[config.mk]
export PLATFORM = ihp-sg13g2
export DESIGN_NAME = instr_fetch
export DESIGN_NICKNAME = d
export VERILOG_FILES = /design/src/rtl/instr_fetch_pkg.sv /design/src/rtl/fetch_queue.sv /design/src/rtl/instr_fetch.sv
export SDC_FILE = /design/constraint.sdc
export NUM_CORES = 1
export LEC_CHECK = 0
export ABC_CLOCK_PERIOD_IN_PS = 2150
export BUFFER_PORTS_ARGS = -buffer_cell sg13g2_buf_2
export CAP_MARGIN = 20
export CORE_ASPECT_RATIO = 2
export CORE_MARGIN = 24
export CORE_UTILIZATION = 52
export CTS_BUF_LIST = sg13g2_buf_4 sg13g2_buf_8
export DETAILED_ROUTE_END_ITERATION = 7
export PLACE_DENSITY = 0.79
export SKIP_CTS_REPAIR_TIMING = 1
export SYNTH_ARGS = -nofsm -noshare
export SYNTH_HDL_FRONTEND = slang
export SYNTH_HIERARCHICAL = 1
export SYNTH_SLANG_ARGS = --single-unit
export TNS_END_PERCENT = 1
[constraint.sdc]
create_clock -name clk -period 2.15 [get_ports clk]
set_input_delay 0.645 -clock clk [delete_from_list [all_inputs] [get_ports clk]]
set_output_delay 0.645 -clock clk [all_outputs]
set_load 0.01 [all_outputs]
[src/rtl/instr_fetch_pkg.sv]
// rtl/instr_fetch_pkg.sv - shared types and constants for the instruction fetch front end
package instr_fetch_pkg;

    localparam int INSTR_W = 32;
    localparam int ADDR_W  = 32;
    localparam logic [INSTR_W-1:0] NOP_INSTR = 32'h0000_0000;

    typedef struct packed {
        logic [INSTR_W-1:0] instr;
        logic [ADDR_W-1:0]  pc;
    } fetch_entry_t;

    localparam int ENTRY_W = $bits(fetch_entry_t);

    function automatic logic [ADDR_W-1:0] word_align(input logic [ADDR_W-1:0] addr);
        return addr & ~32'd3;
    endfunction

endpackage

[src/rtl/fetch_queue.sv]
// rtl/fetch_queue.sv - circular FIFO holding fetched {instr, pc} entries
module fetch_queue #(
    parameter  int DEPTH = 2,
    parameter  int W     = 64,
    localparam int CW    = $clog2(DEPTH + 1)
) (
    input  logic          clk,
    input  logic          clr_n,
    input  logic          flush,
    input  logic          push,
    input  logic [W-1:0]  push_data,
    input  logic          pop,
    output logic [W-1:0]  head_data,
    output logic [CW-1:0] count
);

    localparam int AW = (DEPTH > 1) ? $clog2(DEPTH) : 1;

    logic [W-1:0]  mem [DEPTH];
    logic [AW-1:0] rd_ptr;
    logic [AW-1:0] wr_ptr;
    logic          do_pop;

    function automatic logic [AW-1:0] ptr_inc(input logic [AW-1:0] p);
        return (p == AW'(DEPTH - 1)) ? '0 : p + AW'(1);
    endfunction

    assign do_pop    = pop && (count != '0);
    assign head_data = mem[rd_ptr];

    always_ff @(posedge clk) begin
        if (!clr_n || flush) begin
            rd_ptr <= '0;
            wr_ptr <= '0;
            count  <= '0;
        end else begin
            if (push)
                wr_ptr <= ptr_inc(wr_ptr);
            if (do_pop)
                rd_ptr <= ptr_inc(rd_ptr);
            unique case ({push, do_pop})
                2'b10:   count <= count + CW'(1);
                2'b01:   count <= count - CW'(1);
                default: count <= count;
            endcase
        end
    end

    // Storage needs no reset: entries are only visible once count covers them.
    always_ff @(posedge clk) begin
        if (clr_n && !flush && push)
            mem[wr_ptr] <= push_data;
    end

endmodule

[src/rtl/instr_fetch.sv]
// rtl/instr_fetch.sv - PC owner, credit-based imem issue and redirect handling
module instr_fetch
    import instr_fetch_pkg::*;
#(
    parameter logic [31:0] RESET_PC = 32'h0000_0000,
    parameter int          QDEPTH   = 2
) (
    input  logic        clk,
    input  logic        clr_n,
    output logic        imem_req,
    output logic [31:0] imem_addr,
    input  logic [31:0] imem_rdata,
    input  logic        redirect,
    input  logic [31:0] redirect_pc,
    output logic        out_valid,
    input  logic        out_ready,
    output logic [31:0] out_instr,
    output logic [31:0] out_pc,
    output logic [31:0] out_pc4
);

    localparam int CW = $clog2(QDEPTH + 1);
    localparam int SW = $clog2(QDEPTH + 2);

    logic [ADDR_W-1:0] pc;
    logic [ADDR_W-1:0] ret_pc;
    logic              inflight;
    logic              kill;
    logic [CW-1:0]     count;
    logic              push;
    logic              pop;
    logic [SW-1:0]     occupancy;
    logic [SW-1:0]     credit_limit;
    fetch_entry_t      push_entry;
    fetch_entry_t      head;

    assign out_valid    = (count != '0);
    assign pop          = out_valid & out_ready & ~redirect;
    // A pop this cycle frees a slot early enough for a same-cycle issue.
    assign occupancy    = SW'(count) + SW'(inflight);
    assign credit_limit = SW'(QDEPTH) + SW'(pop);
    assign imem_req     = clr_n & ~redirect & (occupancy < credit_limit);
    assign imem_addr    = pc;

    assign push             = inflight & ~kill & ~redirect;
    assign push_entry.instr = imem_rdata;
    assign push_entry.pc    = ret_pc;

    always_ff @(posedge clk) begin
        if (!clr_n) begin
            pc       <= RESET_PC;
            ret_pc   <= '0;
            inflight <= 1'b0;
            kill     <= 1'b0;
        end else begin
            inflight <= imem_req;
            kill     <= redirect & inflight;
            if (redirect) begin
                pc <= word_align(redirect_pc);
            end else if (imem_req) begin
                pc     <= pc + 32'd4;
                ret_pc <= pc;
            end
        end
    end

    fetch_queue #(
        .DEPTH (QDEPTH),
        .W     (ENTRY_W)
    ) u_queue (
        .clk       (clk),
        .clr_n     (clr_n),
        .flush     (redirect),
        .push      (push),
        .push_data (push_entry),
        .pop       (pop),
        .head_data (head),
        .count     (count)
    );

    assign out_instr = out_valid ? head.instr : NOP_INSTR;
    assign out_pc    = out_valid ? head.pc : '0;
    assign out_pc4   = out_valid ? head.pc + 32'd4 : '0;

endmodule
==> out/metrics.yaml, run 1 <==
run_status:
  outcome: "complete, but fails checks"
  violations: "max-fanout violations, negative setup slack"
logic_synthesis:
  syn_area_per_cell_sq_um: 19.8
  synthCells: 974
  yosysWarnings: 4
  yosysSeqAreaShare_pct: 49.6
  netlist_area_sq_um: 19200
  yosys.cell_types.count: 36
  yosysTopAreaCell: "dfrbpq_1"
  synth_ff_type: "dfrbpq_1"
  ys_seq_elements: 195
  yosys-top-cells-area: "dfrbpq_1 50%, mux2_1 19%, and2_1 3.3%"
  synth_top_area_share_pct: 49.6
worst_setup_path:
  cp.arrival_ps: 1840
  worstSetupStartpointType: "flip-flop"
  crit_type: "reg -> out"
  crit_chain: "buf_8, mux2_1, and4_2, and3_2, nand3_1, buf_4, buf_8, nor3_2, mux2_1, buf_2"
  crit_slowest_cell: "and4_2"
  required_ps: 1500
  critPathMaxStageDelay_ps: 200
  r2r_setup_slack_ps: 560
  crit_path_end_kind: "primary output"
  critPathMaxFanout: 8
final_layout:
  seq_area_sq_um: 9550
  fill_cells: 1808
  syn2layout_area_growth_pct: 23.0
  num_antenna_cells: 0
  final_cell_mix: "204 x buf_2, 202 x mux2_1, 195 x tiehi"
  final_common_cell: "buf_2"
  layout.nets: 1547
  drive_gt1_share_pct: 20.1
  multi_input_area_sq_um: 8280
  fin_cells: 1480
sta:
  fin_skew_ps: 9.26
  post-route-period-util_pct: 115
  final-hold-violation-count: 0
  slew_viol_final: 0
  worst_slew_pin_slew_ps: 395
  rsz0062_at_grt: "true"
  max_freq_mhz: 403
  fanout_violations: 1
  postLayoutSetupSlackWorst_ps: -333
  fin_crit_ps: 2480
  maxSlewHeadroom_pct: 84.3
  setup_viol: 21
floorplanning:
  tap_cells: 0
  boundaryPins: 198
  die_x_microns: 184
  coreArea_sq_um: 36500
  start_util_pct: 52.8
  die_h_microns: 320
  rows: 71
  die_area_sq_um: 58900
pwr:
  p_per_area_nw_per_um2: 369
  leakage_nw: 944
  totalPowerFinal_w: 0.00874
  seq_power_share_pct: 62.2
  power_frac_clock_pct: 30.6
  ir_drop_v: 0.00463
  swShare_pct: 16.1
  combPwrFrac_pct: 7.2
  internal_power_w: 0.00734
  p_switching_w: 0.00141
global_routing:
  grt_max_degree: 17
  grt_overflow: 0
  grt_pass1_wl_microns: 55300
  antenna_found_initial: 0
  grt_usage_pct: 8.17
  grt_pass1_vias: 8347
placement:
  place.detailed.instances: 1422
  port_buffers: 193
  gp_congestion: 0.567
  hpwl_microns: 28900
route:
  drt-metal2-wl_microns: 19000
  vias: 7997
  drtIter0Drc: 310
  drc_errors: 0
  first_pass_iters: 4
  routed_wl_microns: 36300
  ant_nets: 0
  vias_per_cell: 5.40
  dr_wl_metal4_microns: 778
  wl_metal3_microns: 16600
  wire_per_inst_microns: 24.5
  routed.top_layer: "Metal4"
clock_network:
  cts.htree.levels: 5
  clock-root-buffer: "buf_8"
  cts.path.max_buffers: 3
  clock-sinks: 195
  cts_buffers: 49
  path_clk_slew_ps: 30
  clock_latency_ps: 310
  cts_tree: "built"
flow_run:
  drv_cap: 0
hold_path:
  hold_path_class: "reg -> reg"
[synth_stat cells, types with 5 or more instances]
cell type,instances
a21o_1,8
a21oi_1,26
and2_1,71
and3_1,5
and4_1,24
buf_1,33
buf_16,13
buf_2,23
buf_8,10
dfrbpq_1,195
inv_1,18
mux2_1,203
nand2_1,82
nand2b_1,14
nand3_1,26
nand4_1,14
nor2_1,43
nor2b_1,5
nor3_1,20
nor3_2,6
nor4_1,9
o21ai_1,59
or2_1,11
or3_1,11
xnor2_1,13
xor2_1,11
[state kept, by name (all words and copies together), names as in the netlist, named ones only]
register and cells:
u_queue/mem 128, imem_addr 30, u_queue/rd_ptr 1, u_queue/count 2
inflight 1, kill 1, ret_pc 30, u_queue/wr_ptr 1
[worst max-delay path: cells and delay by family, from the launching register on]
family,cells,cell delay [ps]
AND/OR/NAND/NOR,4,610
buffers and inverters,4,400
flip-flops,1,190
multiplexers,2,320
[per-stage QoR]
step | instance area, sq um | utilization (%) | worst slack (ps) | setup TNS (ps) | hold slack [ps]
final | 23700 | 64.9 | -333 | -4250 | 304
after global routing | 23700 | 64.9 | -460 | -7250 | 321
after CTS | 23500 | 64.5 | -392 | -7660 | 311
after detailed placement | 22300 | 61.3 | -49.7 | -131 | 303
after global placement | 22300 | 61.3 | 0.546 | 0 | 294
after floorplan | 20700 | - | 16.4 | 0 | 282
[worst paths after layout]
path / depth (start not counted) / start / endpoint
worst max-delay path: 10 / flip-flop / out_pc4[25]
worst min-delay path: 2 / ret_pc[30]$_SDFFE_PN0P_ / ret_pc[30]$_SDFFE_PN0P_
worst max register to register: 5 / imem_addr[11]$_SDFFE_PN0P_ / imem_addr[31]$_SDFFE_PN0P_
worst min register to register: 2 / ret_pc[30]$_SDFFE_PN0P_ / ret_pc[30]$_SDFFE_PN0P_
[power groups by stage]
stage / clock network [W] / registers, W / logic (W)
after floorplan: 0 / 0.00544 / 0.000455
after global placement: 0 / 0.00547 / 0.000609
after detailed placement: 0 / 0.00548 / 0.000623
after CTS: 0.00272 / 0.00544 / 0.000628
after global routing: 0.00288 / 0.00547 / 0.000698
final: 0.00267 / 0.00544 / 0.000630
[metal layers]
layer	GRT usage, %	vias to the layer above
Metal2	19.8	3544
Metal4	0.219	0
Metal5	0	-
Metal3	13.3	113
Metal1	-	4340
[cell type report]
type | count | share of cell area (%)
Tie cell | 201 | 6.16
Inverter | 18 | 0.414
Clock buffer | 49 | 4.88
Multi-Input combinational cell | 676 | 35.0
Timing Repair Buffer | 338 | 13.1
Clock inverter | 3 | 0.0690
Sequential cell | 195 | 40.4
[logic make-up (layout without fill, tap and decap cells)]
group	count (synthesis)	count (layout)	share of synthesized area [%]
simple gates	352	352	17.1
mux	203	203	19.1
flops	195	195	49.6
buf+inv	100	408	7.35
compound gates	97	97	4.84
xor+xnor	24	24	1.81
other cells	3	201	0.113
(Power assumes the default switching activity.)
==> run 2, diff against run 1 <==
--- a/config.mk
+++ b/config.mk
@@ -14,7 +14,6 @@
 export CTS_BUF_LIST = sg13g2_buf_4 sg13g2_buf_8
 export DETAILED_ROUTE_END_ITERATION = 7
 export PLACE_DENSITY = 0.79
-export SKIP_CTS_REPAIR_TIMING = 1
 export SYNTH_ARGS = -nofsm -noshare
 export SYNTH_HDL_FRONTEND = slang
 export SYNTH_HIERARCHICAL = 1
==> run 2 against run 1 <==
Compared with the run above: the run still ends with max-fanout violations, negative setup slack unresolved; critical path type unchanged; core utilization is 0.10 points higher; routed wire length rose by 0.18%; via count increased by 0.44%; global-route usage about the same; worst setup slack improved by 16 ps; sequential cell count stayed put; non-clock buffer count increased by 3; design area is 0.15% higher; register-to-register slack hardly changed; sequential power is essentially flat; hold slack worse by 0.56 ps.
==> out/metrics.yaml, run 2 (same netlist as run 1, synthesis figures left out) <==
run_status:
  outcome: "complete, but fails checks"
  violations: "max-fanout violations, negative setup slack"
clock_network:
  holdBufCountCts: 0
  path_clk_slew_ps: 30  # about the same
  cts_tree: "built"
  cts.htree.levels: 5  # unchanged
  clock-root-buffer: "buf_8"
  cts_buffers: 49  # unchanged
  cts.path.max_buffers: 3  # unchanged
  clock-sinks: 195  # unchanged
  clock_latency_ps: 310  # about the same
floorplanning:
  die_area_sq_um: 58900  # unchanged
  rows: 71  # unchanged
  die_h_microns: 320  # unchanged
  start_util_pct: 52.8  # unchanged
  coreArea_sq_um: 36500  # unchanged
  die_x_microns: 184  # unchanged
  boundaryPins: 198  # unchanged
  tap_cells: 0  # unchanged
worst_setup_path:
  cp.arrival_ps: 1820  # -20 ps
  r2r_cells: 5  # unchanged
  r2r_end: "imem_addr[31]$_SDFFE_PN0P_"
  crit_path_end_kind: "primary output"
  required_ps: 1500  # about the same
  critPathMaxStageDelay_ps: 200  # about the same
  critPathMaxFanout: 8  # unchanged
  crit_chain: "buf_8, mux2_1, and4_2, and3_2, nand3_1, buf_4, buf_8, nor3_2, mux2_1, buf_2"
  crit_type: "reg -> out"
  worstSetupStartpointType: "flip-flop"
  worstReg2RegStart: "imem_addr[11]$_SDFFE_PN0P_"
  path_delay_family: "simple AND/OR/NAND/NOR gates"
  crit_slowest_cell: "and4_2"
  r2r_setup_slack_ps: 560  # about the same
  path_buf_inv: 4  # unchanged
final_layout:
  drive_gt1_share_pct: 20.3  # +0.16 points
  final_cell_mix: "206 x buf_2, 201 x mux2_1, 195 x tiehi"
  layout.nets: 1550  # +0.19%
  stdcell_area_sq_um: 23700  # +0.15%
  top_register: "u_queue/mem"
  num_antenna_cells: 0  # unchanged
  syn2layout_area_growth_pct: 23.2
  largest_reg_flops: 128  # unchanged
  final_common_cell: "buf_2"
placement:
  hpwl_microns: 28900  # unchanged
  gp_congestion: 0.567  # unchanged
  placed_area_sq_um: 22300  # unchanged
  port_buffers: 193  # unchanged
  post-place-ws_ps: -49.7  # unchanged
sta:
  final-hold-violation-count: 0  # unchanged
  post-route-period-util_pct: 115  # -0.75 points
  rsz0062_at_grt: "true"
  fin_skew_ps: 8.85  # -0.411 ps
  fin_crit_ps: 2470  # -16.1 ps
  postLayoutSetupSlackWorst_ps: -317  # +16.1 ps
  setup_viol: 21  # unchanged
  fanout_violations: 1  # unchanged
  slew_viol_final: 0  # unchanged
  max_freq_mhz: 405  # +0.65%
  whs_ps: 303  # -0.558 ps
  maxSlewHeadroom_pct: 84.2  # about the same
  worst_slew_pin_slew_ps: 395  # +0.639 ps
flow_run:
  drv_cap: 0  # unchanged
route:
  first_pass_iters: 4  # unchanged
  ant_nets: 0  # unchanged
  vias_per_cell: 5.42  # +0.23%
  vias: 8032  # +0.44%
  drc_errors: 0  # unchanged
  wire_per_inst_microns: 24.5  # about the same
  routed_wl_microns: 36400  # +0.18%
  drtIter0Drc: 344  # +11%
global_routing:
  grt_usage_pct: 8.20  # +0.032 points
  grt_pass1_wl_microns: 55500  # +0.40%
  antenna_found_initial: 0  # unchanged
  grt_overflow: 0  # unchanged
  grt_max_degree: 17  # unchanged
  grt_pass1_vias: 8356  # +0.11%
hold_path:
  worstHoldEndpoint: "ret_pc[30]$_SDFFE_PN0P_"
  hold_path_class: "reg -> reg"
  worstHoldStart: "ret_pc[30]$_SDFFE_PN0P_"
  hold_depth: 2  # unchanged
pwr:
  p_per_area_nw_per_um2: 369  # -0.14%
  ir_drop_v: 0.00462  # -0.11%
  leakage_nw: 941  # -0.26%
==> run 2: cell count changes in the layout (fill, tap and decap cells not counted), sizes merged <==
cell,before,now
buf,387,390
==> run 2: worst min-delay path, stage by stage (launching register included) <==
cell and delay [ps]:
dfrbpq_1 180, nand2_1 40, o21ai_1 50
==> run 2: worst max path at each step <==
stage,to,slack (ps),cells after the start
final,out_pc4[25],-320,10
after CTS,out_pc4[25],-330,10
after floorplan,out_pc4[30],20,13
after global placement,out_pc4[30],0.5,10
after detailed placement,out_pc4[25],-50,11
after global routing,out_pc4[25],-440,11
==> run 2: routing by layer <==
metal | part of all wire (%) | global-route usage [%] | routed length [microns]
Metal2 | 52 | 20.0 | 18900
Metal5 | 0 | 0 | 0
Metal4 | 2.5 | 0.219 | 923
Metal3 | 46 | 13.3 | 16600
==> run 2: what timing repair did <==
action / in CTS / in global routing
pin swaps: 9 / 9
setup buffers: 7 / 2
endpoints found under the setup margin: 46 / 62
resized for setup: 10 / 19
==> run 2: final cells by class <==
| class | count | area, sq um |
|---|---|---|
| clock buffer | 49 | 1160 |
| clock inverter | 3 | 16.3 |
| fill | 1812 | 12700 |
| inverter | 18 | 98.0 |
| multi-input combinational | 676 | 8280 |
| sequential | 195 | 9550 |
| tie | 201 | 1460 |
| timing repair buffer | 341 | 3160 |
==> run 2: where the power goes <==
part / internal, W / total (W) / switching [W]
clock: 0.00167 / 0.00267 / 0.000999
combinational: 0.000352 / 0.000631 / 0.000279
sequential: 0.00531 / 0.00544 / 0.000127
==> run 2: through the flow <==
step           util, %  power [W]  cells  TNS [ps]
6_report          65.0    0.00874   1483     -4340
2_1_floorplan        -    0.00590   1172         0
4_1_cts           64.8    0.00879   1481     -5060
3_5_place_dp      61.3    0.00611   1422      -131
5_1_grt           65.0    0.00904   1483     -7170
3_3_place_gp      61.3    0.00608   1422         0
